File: config.mk
export PLATFORM = ihp-sg13g2
export DESIGN_NAME = cfar_frame_sequencer
export DESIGN_NICKNAME = d
export VERILOG_FILES = /design/src/rtl/cfar_seq_pkg.sv /design/src/rtl/cfar_seq_result_reg.sv /design/src/rtl/cfar_frame_sequencer.sv
export SDC_FILE = /design/constraint.sdc
export NUM_CORES = 1
export LEC_CHECK = 0
export BUFFER_PORTS_ARGS = -buffer_cell sg13g2_buf_1
export CAP_MARGIN = 30
export CORE_UTILIZATION = 52
export DETAILED_ROUTE_END_ITERATION = 6
export PLACE_DENSITY_LB_ADDON = 0.12
export SLEW_MARGIN = 15
export SYNTH_ARGS = -nofsm -noshare
export SYNTH_HDL_FRONTEND = slang
export SYNTH_SLANG_ARGS = --single-unit
File: constraint.sdc
create_clock -name clk -period 1.1 [get_ports clk]
set_input_delay 0.11 -clock clk [delete_from_list [all_inputs] [get_ports clk]]
set_output_delay 0.11 -clock clk [all_outputs]
set_load 0.05 [all_outputs]
File: src/rtl/cfar_seq_pkg.sv
// Shared types and default constants for the CFAR frame sequencer.
package cfar_seq_pkg;

  typedef enum logic [1:0] {
    IDLE,
    STREAM,
    WAIT,
    HOLD
  } seq_state_e;

  localparam int SEQ_DATA_W    = 29;
  localparam int SEQ_IDX_W     = 9;
  localparam int SEQ_FRAME_LEN = 512;
  localparam int SEQ_FRM_CNT_W = 16;

  // Result record at the default widths, for integration code and models.
  typedef struct packed {
    logic [SEQ_DATA_W-1:0]    value;
    logic [SEQ_IDX_W-1:0]     index;
    logic [SEQ_FRM_CNT_W-1:0] frame;
    logic                     timeout;
  } seq_result_t;

endpackage

File: src/rtl/cfar_seq_result_reg.sv
// Result capture register with a valid/ready hold towards the consumer.
module cfar_seq_result_reg #(
  parameter int DATA_W    = 29,
  parameter int IDX_W     = 9,
  parameter int FRM_CNT_W = 16
) (
  input  logic                 clk,
  input  logic                 reset_n,
  input  logic                 capture,
  input  logic [DATA_W-1:0]    cap_value,
  input  logic [IDX_W-1:0]     cap_index,
  input  logic [FRM_CNT_W-1:0] cap_frame,
  input  logic                 cap_timeout,
  input  logic                 res_ready,
  output logic [DATA_W-1:0]    res_value,
  output logic [IDX_W-1:0]     res_index,
  output logic [FRM_CNT_W-1:0] res_frame,
  output logic                 res_timeout,
  output logic                 res_valid
);

  // NOTE: sequential state uses <= so every register samples pre-edge values.
  always_ff @(posedge clk) begin
    if (!reset_n) begin
      res_value   <= '0;
      res_index   <= '0;
      res_frame   <= '0;
      res_timeout <= 1'b0;
      res_valid   <= 1'b0;
    end else if (capture) begin
      res_value   <= cap_value;
      res_index   <= cap_index;
      res_frame   <= cap_frame;
      res_timeout <= cap_timeout;
      res_valid   <= 1'b1;
    end else if (res_valid && res_ready) begin
      res_valid <= 1'b0;
    end
  end

endmodule

File: src/rtl/cfar_frame_sequencer.sv
// Frame sequencer for the CFAR max detector: streams FRAME_LEN samples, then
// waits for and holds the detector result. Optional watchdog: CFAR_SEQ_TIMEOUT_EN.
module cfar_frame_sequencer
  import cfar_seq_pkg::*;
#(
  parameter int DATA_W      = SEQ_DATA_W,
  parameter int IDX_W       = SEQ_IDX_W,
  parameter int FRAME_LEN   = SEQ_FRAME_LEN,
  parameter int FRM_CNT_W   = SEQ_FRM_CNT_W,
  parameter int TIMEOUT_CYC = 1024
) (
  input  logic                 clk,
  input  logic                 reset_n,
  input  logic                 enable,
  input  logic [DATA_W-1:0]    s_power,
  input  logic                 s_valid,
  output logic                 s_ready,
  output logic [DATA_W-1:0]    power_in,
  output logic                 input_valid,
  output logic                 frame_start,
  input  logic [DATA_W-1:0]    max_value,
  input  logic [IDX_W-1:0]     index_out,
  input  logic                 max_valid,
  output logic [DATA_W-1:0]    res_value,
  output logic [IDX_W-1:0]     res_index,
  output logic [FRM_CNT_W-1:0] res_frame,
  output logic                 res_timeout,
  output logic                 res_valid,
  input  logic                 res_ready,
  output logic                 err_spurious,
  output logic                 busy
);

  if (FRAME_LEN < 2 || FRAME_LEN > 2**IDX_W || TIMEOUT_CYC < 1) begin : g_param_check
    $error("cfar_frame_sequencer: FRAME_LEN or TIMEOUT_CYC out of range");
  end

  seq_state_e           state_q, state_d;
  logic [IDX_W-1:0]     bin_cnt_q;
  logic [FRM_CNT_W-1:0] frame_cnt_q;
  logic                 accept, last_accept, capture, timeout, res_ack;
  logic [DATA_W-1:0]    cap_value;
  logic [IDX_W-1:0]     cap_index;

  assign s_ready     = (state_q == STREAM);
  assign busy        = (state_q != IDLE);
  assign accept      = s_valid && s_ready;
  assign last_accept = accept && (bin_cnt_q == IDX_W'(FRAME_LEN - 1));
  assign res_ack     = (state_q == HOLD) && res_ready;

`ifdef CFAR_SEQ_TIMEOUT_EN
  localparam int WAIT_W = $clog2(TIMEOUT_CYC + 1);
  logic [WAIT_W-1:0] wait_cnt_q;

  // A real result on the expiry cycle wins over the abort.
  assign timeout = (state_q == WAIT) && !max_valid &&
                   (wait_cnt_q == WAIT_W'(TIMEOUT_CYC - 1));

  always_ff @(posedge clk) begin
    if (!reset_n || state_q != WAIT) wait_cnt_q <= '0;
    else                             wait_cnt_q <= wait_cnt_q + 1'b1;
  end
`else
  assign timeout = 1'b0;
`endif

  assign capture   = (state_q == WAIT) && (max_valid || timeout);
  assign cap_value = max_valid ? max_value : '0;
  assign cap_index = max_valid ? index_out : '0;

  always_ff @(posedge clk) begin
    if (!reset_n) state_q <= IDLE;
    else          state_q <= state_d;
  end

  // NOTE: state_d gets a default before the case so no latch is inferred.
  always_comb begin
    state_d = state_q;
    unique case (state_q)
      IDLE:    if (enable)      state_d = STREAM;
      STREAM:  if (last_accept) state_d = WAIT;
      WAIT:    if (capture)     state_d = HOLD;
      HOLD:    if (res_ready)   state_d = enable ? STREAM : IDLE;
      default:                  state_d = IDLE;
    endcase
  end

  always_ff @(posedge clk) begin
    if (!reset_n) begin
      bin_cnt_q    <= '0;
      frame_cnt_q  <= '0;
      power_in     <= '0;
      input_valid  <= 1'b0;
      frame_start  <= 1'b0;
      err_spurious <= 1'b0;
    end else begin
      input_valid <= accept;
      frame_start <= accept && (bin_cnt_q == '0);
      if (accept) begin
        power_in  <= s_power;
        bin_cnt_q <= last_accept ? '0 : bin_cnt_q + 1'b1;
      end
      if (res_ack) frame_cnt_q <= frame_cnt_q + 1'b1;
      if (max_valid && state_q != WAIT) err_spurious <= 1'b1;
    end
  end

  cfar_seq_result_reg #(
    .DATA_W   (DATA_W),
    .IDX_W    (IDX_W),
    .FRM_CNT_W(FRM_CNT_W)
  ) u_result (
    .clk        (clk),
    .reset_n    (reset_n),
    .capture    (capture),
    .cap_value  (cap_value),
    .cap_index  (cap_index),
    .cap_frame  (frame_cnt_q),
    .cap_timeout(timeout),
    .res_ready  (res_ready),
    .res_value  (res_value),
    .res_index  (res_index),
    .res_frame  (res_frame),
    .res_timeout(res_timeout),
    .res_valid  (res_valid)
  );

endmodule
Word-level counts from Yosys, hierarchy flattened
Index checks and enable logic that the tools add are counted.

Bits in registers: 114. Input port bits: 73. Output and inout port bits: 90. Word-level logic and storage cells: 45.

$add $sub $neg: 2. Equal/unequal tests: 9. Muxes and demuxes: 11. Reductions and logical operators: 12.

Operators with widths (number): 2-to-1 mux 29 bit (1); 2-to-1 mux 9 bit (2); adder 16 x 1 -> 16 bit, second input constant (1); adder 9 x 1 -> 9 bit, second input constant (1); equality test 9 bit, second input constant (1); logical NOT 9 bit (1); 2-to-1 mux 2 bit (4); inequality test 2 bit, second input constant (4); case mux 2 bit (4 select lines) (1); logical AND 1 bit (7); equality test 2 bit, second input constant (2); AND reduction 4 bit (1); nonzero test 2 bit (2); 2-to-1 mux 1 bit (3); equality test 2 x 1 -> 1 bit, second input constant (1); logical NOT 2 bit (1); inequality test 2 x 1 -> 1 bit, second input constant (1).

Longest topological paths before layout
Gate-level depths: netlist of the first run.

Depth in word-level cells: 5. Gate-level depth with buffers: 7. Mapped depth without buffers: 4.

Hierarchy
Synthesis of the first run repeated with hierarchy kept, for this count alone.

Cell total of the unflattened synthesis: 574. Area, all modules: 10238.7 sq um.

Modules (own cells, without submodules): cfar_frame_sequencer (instances 1, cells each 330, area each 5397.8 sq um, seq. area each 2890.3 sq um); cfar_seq_result_reg (instances 1, cells each 244, area each 4840.8 sq um, seq. area each 2743.4 sq um).

Least setup slack after synthesis of the first run
OpenSTA, ideal clock, no wires.

Path type: register to register. Start point: reg state_q[1]. End point: reg frame_cnt_q[15]. Library setup time: 0.124 ns. Arrival: 0.921 ns. Data required time: 0.976 ns. Setup slack: 0.055 ns. Stages on the path, launching flop included: 8. Path buffers: 3. Path through: dfrbpq_1 > buf_8 > nand3_1 > buf_4 > or4_1 > buf_4 > or3_1 > a21oi_2.

Longest elaborated chain between the ends: 2.

Ends and longest elaborated chain: from (decl) (line cfar_frame_sequencer.sv:38) `seq_state_e state_q, state_d;`; from (signal assigned) (line cfar_frame_sequencer.sv:73) `else state_q <= state_d;`; equality test 2 bit (line cfar_frame_sequencer.sv:49) `assign res_ack = (state_q == HOLD) && res_ready;`; logical AND 1 bit (line cfar_frame_sequencer.sv:49); to (signal assigned) (line cfar_frame_sequencer.sv:103) `if (res_ack) frame_cnt_q <= frame_cnt_q + 1'b1;`; to (decl) (line cfar_frame_sequencer.sv:40) `logic [FRM_CNT_W-1:0] frame_cnt_q;`.

Every way passes these cells. A chain may end at the register's enable or synchronous reset.

Worst setup path in the final report of the first run
Start point: reg frame_cnt_q[5]. End point: reg frame_cnt_q[15].

Longest elaborated chain between the ends: 1.

Ends and longest elaborated chain (line): adder 16 x 1 -> 16 bit (cfar_frame_sequencer.sv:103).

Every way passes these cells.

==> flow_metrics.tcl, run 1 <==
set metrics [dict create \
    root_buffer "buf_4" \
    power.leakage_uw 0.345 \
    irDropWorstVdd_mv 9.59 \
    core_mm2 0.0177 \
    die_y_um 169 \
    wl_um 20200 \
    cap_violations 0 \
    grt_max_degree 17 \
    yosys_most_used_dff "dfrbpq_1" \
    crit_path_end_kind "register" \
    fin_worst_skew_ns 0.00594 \
    rsz0062_at_grt "yes" \
    cts_sinks 114 \
    ys_ff_latch 114 \
    violations "max-fanout violations" \
    ios 163 \
    total_power_uw 9720 \
    yosys.area_share.simple_pct 18.6 \
    hold_viol 0 \
    fill_cells 722 \
    final_cells 922 \
    cp_max_fo 4 \
    dr_total_vias 4495 \
    num_antenna_cells 0 \
    required_ns 1.39 \
    syn_avg_cell_area_um2 19.5 \
    synth_cells 482 \
    synthToLayoutAreaGrowth_pct 46.7 \
    combPwrFrac_pct 5.8 \
    utilization_pct 77.6 \
    synth_xor_area_share_pct 3.25 \
    grt_antenna_before_repair 0 \
    slew_violations 0 \
    die_x_um 169 \
    worstMarginPinSlew_ns 0.252 \
    grt-ovfl-total 0 \
    place_congestion 0.538 \
    r2r_start "frame_cnt_q[5]$_SDFFE_PN0P_" \
    intPower_uw 8120 \
    final_cell_mix "buf_1, tiehi, dfrbpq_1" \
    drtPass1Iterations 4 \
    synth_comb_area_leader "simple AND/OR/NAND/NOR gates" \
    start_util_pct 52.9 \
    grt_pass1_vias 4754 \
    grt_pass1_wl_um 31700 \
    io_buffers 161 \
    final_area_mm2 0.0138 \
    syn_area_mm2 0.00938 \
    seq_power_share_pct 58.5 \
    final_layout_size_suffix_gt1_share_pct 8.79 \
    cts_made_buffers 49 \
    drcViolationCount 0 \
    seq_area_frac_synth_pct 59.5 \
    start_kind "register" \
    slew_headroom_pct 89.9 \
    whs_endpoint "u_result.res_frame[15]$_SDFFE_PN0P_" \
    drv_fanout 1 \
    r2r_slack_ns 0.002 \
    gr-usage-all-layers_pct 9.53 \
    taps 0 \
    path_class "register to register" \
    first_iter_violations 211 \
    ant_nets 0 \
    clock_latency_ns 0.42 \
    row_count 35 \
    holdWs_ns 0.0270 \
    clockPowerShare_pct 35.6 \
    hp-class "input pin to register" \
    muxShareOfSynthArea_pct 9.29 \
    vias_per_cell 4.88 \
    timing.rr.end "frame_cnt_q[15]$_SDFFE_PN0P_" \
    nets 983 \
    max_freq_mhz 911 \
    ys.warnings.count 1 \
    period_needed_ns 1.10 \
    setup_violations 0 \
    synth.distinct_cells 30 \
    dp_hpwl_um 14300 \
    r2r_cells 6 \
    wl_per_cell_um 21.9 \
    p_per_area_mw_per_mm2 706 \
    worstHoldPathCells 3 \
    htree_num_levels 5 \
    placed_area_mm2 0.0115 \
    netSwitchingFraction_pct 16.4 \
    clockBufferDepth 3 \
    clkTransAtPathRegs_ns 0.04 \
    dpl.cell_count 777 \
    p_sw_uw 1600 \
    die_area_mm2 0.0287 \
    crit_arrival_ns 1.39 \
    tritoncts "built" \
    synth_compound_area_share_pct 4.70 \
    min_period_over_period_pct 99.8 \
    layout_commonest_cell "buf_1" \
    hold_start "reset_n" \
    outcome "finished with violations" \
]
-- cell usage after synthesis (2+ instances only) --
cell type / count / area share [%]
dfrbpq_1: 114 / 60
and2_1: 49 / 4.7
mux2_1: 48 / 9.3
a21oi_1: 42 / 4.1
nor2_1: 40 / 3.1
nand2_1: 37 / 2.9
nand3_1: 37 / 3.6
buf_1: 25 / 1.9
xnor2_1: 18 / 2.8
buf_2: 11 / 1.1
inv_1: 10 / 0.58
nand4_1: 7 / 0.81
nor4_1: 7 / 0.81
nor3_1: 6 / 0.58
o21ai_1: 5 / 0.48
buf_4: 4 / 0.62
nand3b_1: 3 / 0.41
xor2_1: 3 / 0.46
and4_1: 2 / 0.31
nand2b_1: 2 / 0.19
nor4_2: 2 / 0.46
or3_1: 2 / 0.27
-- cell type report --
class	count	area [um^2]	share of cell area [%]
tie cells	115	835	6.07
flip-flops and latches	114	5590	40.7
inverters	10	54.4	0.396
repair buffers	305	2950	21.5
clock inverters	14	76.2	0.554
multi-input cells	315	3390	24.6
clock buffers	49	856	6.23
-- layer usage --
layer   share of wire, %  up-vias  GRT usage (%)  wire length [um]
Metal5                 0        -              0                 0
Metal4               1.2        0         0.0159               243
Metal3                39       63           13.4              7910
Metal2                60     1966           26.1             12000
Metal1                 -     2466              -                 -
-- worst max-delay path: stages, from the launching register on --
cell and delay (ns):
dfrbpq_2 0.19, nand4_1 0.17, buf_1 0.11, or4_1 0.19, buf_4 0.10, or3_1 0.15, a21oi_2 0.07
-- stage by stage --
step / setup TNS (ns) / setup WS, ns
floorplan: 0 / 0.0547
global placement: 0 / 0.0149
detailed placement: -0.516 / -0.0408
CTS: -0.0169 / -0.0169
global route: -0.352 / -0.0553
finish: 0 / 0.00209
-- sequential cells by signal, summed over array words and instances, names as in the netlist, 2 cells and up --
signal              count
frame_cnt_q            16
u_result.res_index      9
state_q                 2
u_result.res_value     29
bin_cnt_q               9
power_in               29
u_result.res_frame     16
-- worst max path at each step --
stage | from | to | slack [ns] | cells past startpoint
after floorplan | state_q[1]$_SDFFE_PN0P_ | frame_cnt_q[15]$_SDFFE_PN0P_ | 0.05 | 7
after global placement | state_q[0]$_SDFFE_PN0P_ | u_result.res_value[10]$_SDFFE_PN0P_ | 0.01 | 5
after detailed placement | state_q[0]$_SDFFE_PN0P_ | bin_cnt_q[6]$_SDFFE_PN0P_ | -0.04 | 5
after CTS | state_q[0]$_SDFFE_PN0P_ | s_ready | -0.02 | 3
after global routing | frame_cnt_q[5]$_SDFFE_PN0P_ | frame_cnt_q[15]$_SDFFE_PN0P_ | -0.06 | 6
final | frame_cnt_q[5]$_SDFFE_PN0P_ | frame_cnt_q[15]$_SDFFE_PN0P_ | 0.002 | 6
-- cells by family (layout without fill, tap and decap cells) --
logic type | count (synthesis) | count (layout)
buffers and inverters | 51 | 378
AOI/OAI and AO/OA | 48 | 48
and+or+nand+nor | 198 | 198
DFF | 114 | 114
muxes | 48 | 48
xor gates and xnor gates | 21 | 21
other | 2 | 115
-- power groups by stage --
stage	Combinational [uW]	Clock, uW	Sequential (uW)
4_1_cts	539	3510	5690
2_1_floorplan	165	0	5820
6_report	567	3460	5690
5_1_grt	616	3750	5690
3_5_place_dp	376	0	5750
3_3_place_gp	371	0	5740
-- timing repair --
action / 4_1_cts / 5_1_grt
endpoints found under the setup margin: 47 / 58
hold endpoints to repair: 69 / 0
setup buffers: 1 / 12
cloned: 0 / 0
pin swaps: 1 / 6
gates resized for setup: 9 / 15
hold buffers: 69 / 0
Note: power is estimated with default switching activity, not from simulation.
==> run 2, diff against run 1 <==
Settings changed: CORE_UTILIZATION 52 to 54, SYNTH_HIERARCHICAL set to 1.
==> run 2 against run 1 <==
Against the previous run:
- the run ends with max-fanout violations, negative setup slack unresolved
- via count rose by 19%
- clock skew rose by 0.0044 ns
- cell count rose by 13%
- largest cell class unchanged
- highest routed layer is now Metal5
==> flow_metrics.tcl, run 2 <==
set metrics [dict create \
    fill_cells 756 \
    grt_antenna_before_repair 0 \
    num_antenna_cells 0 \
    clockPowerShare_pct 35.2 \
    fin_ws_ns -0.00114 \
    yosysTopAreaCell "dfrbpq_1" \
    outcome "finished with violations" \
    slew_violations 0 \
    final_cells 1042 \
    clkTransAtPathRegs_ns 0.03 \
    place_congestion 0.555 \
    crit_path_end_kind "output port" \
    violations "max-fanout violations, negative setup slack" \
    clockBufferDepth 3 \
    die_x_um 173 \
    r2r_cells 8 \
    drt-metal2-wl_um 12900 \
    ys_ff_latch 115 \
    synth_top_area_share_pct 55.0 \
    die_y_um 173 \
    start_kind "register" \
    htree_num_levels 5 \
    synthTopCellsByCount "dfrbpq_1, nand2_1, a21oi_1" \
    multi_input_area_mm2 0.00391 \
    tritoncts "built" \
    final_layout_size_suffix_gt1_share_pct 13.6 \
    drtPass1Iterations 7 \
    start_util_pct 54.8 \
    max_stage_delay_ns 0.20 \
    crit_path_cell_trace "buf_8 > nor2b_2 > buf_8 > buf_16" \
    total_power_uw 9890 \
    final.setup.tns_ns -0.00114 \
    ys.warnings.count 4 \
    cap_violations 0 \
    synth.most_common_cell "dfrbpq_1" \
    syn_area_mm2 0.0102 \
    grt_pass1_wl_um 36000 \
    min_period_over_period_pct 100 \
    required_ns 0.99 \
    clock_latency_ns 0.42 \
    synth.distinct_cells 31 \
    seq_area_frac_synth_pct 55.0 \
    gr-usage-all-layers_pct 10.5 \
    cts_sinks 115 \
    die_area_mm2 0.0298 \
    irDropWorstVdd_mv 11.9 \
    fin_worst_skew_ns 0.0104 \
    grt_max_degree 17 \
    taps 0 \
    crit_start "state_q[0]$_SDFFE_PN0P_" \
    path_class "register to output port" \
    ios 163 \
    hold_viol 0 \
    final_cell_mix "buf_1, tiehi, dfrbpq_1" \
    wl_um 23100 \
    cp_max_fo 3 \
    wl_per_cell_um 22.1 \
    grt_pass1_vias 5470 \
    synth_cells 574 \
    power.leakage_uw 0.354 \
    layout_commonest_cell "buf_1" \
    crit_end "s_ready" \
    seq_power_share_pct 58.0 \
    wl_metal4_um 878 \
    core_mm2 0.0187 \
    pre_cts_slack_ns 0.00417 \
    grt-ovfl-total 0 \
    r2r_start "state_q[0]$_SDFFE_PN0P_" \
    dpl.cell_count 895 \
    period_needed_ns 1.10 \
    worstHoldPathCells 4 \
    nets 1104 \
    r2r_slack_ns 0.03 \
    hp-class "input pin to register" \
    first_iter_violations 293 \
    root_buffer "buf_4" \
    io_buffers 162 \
    yosys_most_used_dff "dfrbpq_1" \
    ant_nets 0 \
    p_per_area_mw_per_mm2 670 \
    seqCellArea_mm2 0.00564 \
    intPower_uw 8230 \
    ys_top_cells_by_area "dfrbpq_1, nand2_1, a21oi_1, nand2b_1, a21oi_2" \
    max_freq_mhz 908 \
    vias_per_cell 5.12 \
    slew_headroom_pct 89.9 \
    netSwitchingFraction_pct 16.9 \
    synthToLayoutAreaGrowth_pct 44.2 \
    dr_total_vias 5338 \
    drv_fanout 1 \
    slowest_stage "dfrbpq_2" \
    drcViolationCount 0 \
    metal3_length_um 9280 \
    row_count 36 \
    cts_made_buffers 49 \
    worstMarginPinSlew_ns 0.252 \
    crit_arrival_ns 0.99 \
    p_sw_uw 1670 \
    top_regs "power_in x29, u_result/res_value x29" \
    syn_avg_cell_area_um2 17.8 \
    timing.rr.end "u_result/res_value[9]$_SDFFE_PN0P_" \
    dp_hpwl_um 15900 \
    setup_violations 1 \
    rsz0062_at_grt "yes" \
    crit_top_cell "buf_8" \
    combPwrFrac_pct 6.8 \
]
[run 2: cell count changes after synthesis, moves of 14 or more]
cell / delta
a21oi_1: +16
a21oi_2: +33
nand2b_1: +55
nor2_1: -14
mux2_1: -48
nand2_1: +56
[run 2: cells by family (layout without fill, tap and decap cells)]
| logic type | after synthesis | in the layout | share of synthesized area [%] |
|---|---|---|---|
| XOR/XNOR | 19 | 19 | 2.69 |
| flip-flops | 115 | 115 | 55.0 |
| AND/OR/NAND/NOR | 286 | 286 | 24.1 |
| AO/OA/AOI/OAI | 99 | 99 | 10.6 |
| buffers and inverters | 52 | 407 | 7.32 |
| other | 3 | 116 | 0.213 |
[run 2: what timing repair did]
| action | CTS | global route |
|---|---|---|
| hold buffers | 69 | 0 |
| endpoints found under the setup margin | 8 | 86 |
| resized for setup | 13 | 20 |
| endpoints found under the hold margin | 70 | 0 |
| setup buffers | 8 | 9 |
| pin swaps | 2 | 11 |
[run 2: worst max-delay path: cells and delay by family (launching register included)]
kind,cells,cell delay [ns]
DFF,1,0.20
buffers and inverters,3,0.24
and+or+nand+nor,1,0.13
[run 2: worst min-delay path by stage]
stage	startpoint	endpoint	slack (ns)
2_1_floorplan	reset_n	state_q[0]$_SDFFE_PN0P_	0.20
3_3_place_gp	err_spurious$_SDFFE_PN0P_	err_spurious$_SDFFE_PN0P_	0.28
3_5_place_dp	err_spurious$_SDFFE_PN0P_	err_spurious$_SDFFE_PN0P_	0.28
4_1_cts	s_valid	input_valid$_SDFF_PN0_	0.03
5_1_grt	s_valid	input_valid$_SDFF_PN0_	0.04
6_report	s_valid	input_valid$_SDFF_PN0_	0.02
[run 2: metrics by stage]
| step | hold WS (ns) | area (um^2) | utilization [%] |
|---|---|---|---|
| 3_3_place_gp | 0.275 | 12400 | 66.4 |
| 4_1_cts | 0.0296 | 14600 | 78.1 |
| 2_1_floorplan | 0.200 | 11100 | - |
| 6_report | 0.0203 | 14800 | 79.1 |
| 5_1_grt | 0.0374 | 14800 | 79.1 |
| 3_5_place_dp | 0.282 | 12400 | 66.4 |
[run 2: final cells by class]
class                           instances  share of cell area, %
Clock buffer                           49                   5.80
Multi-Input combinational cell        404                   26.4
Sequential cell                       115                   38.2
Tie cell                              116                   5.70
Timing Repair Buffer                  335                   23.0
Clock inverter                         13                  0.479
Inverter                               10                  0.369
[run 2: routing by layer]
| layer | vias up | GRT usage [%] | share of wire [%] |
|---|---|---|---|
| Metal1 | 2801 | - | - |
| Metal2 | 2372 | 28.7 | 56 |
| Metal3 | 161 | 14.7 | 40 |
| Metal4 | 4 | 0.292 | 3.8 |
| Metal5 | - | 0 | 0.017 |
[run 2: power by group through the flow]
stage          registers, uW  logic (uW)  clock network (uW)
3_5_place_dp            5800         458                   0
4_1_cts                 5740         631                3520
5_1_grt                 5740         724                3760
3_3_place_gp            5790         447                   0
2_1_floorplan           5870         218                   0
6_report                5740         669                3490
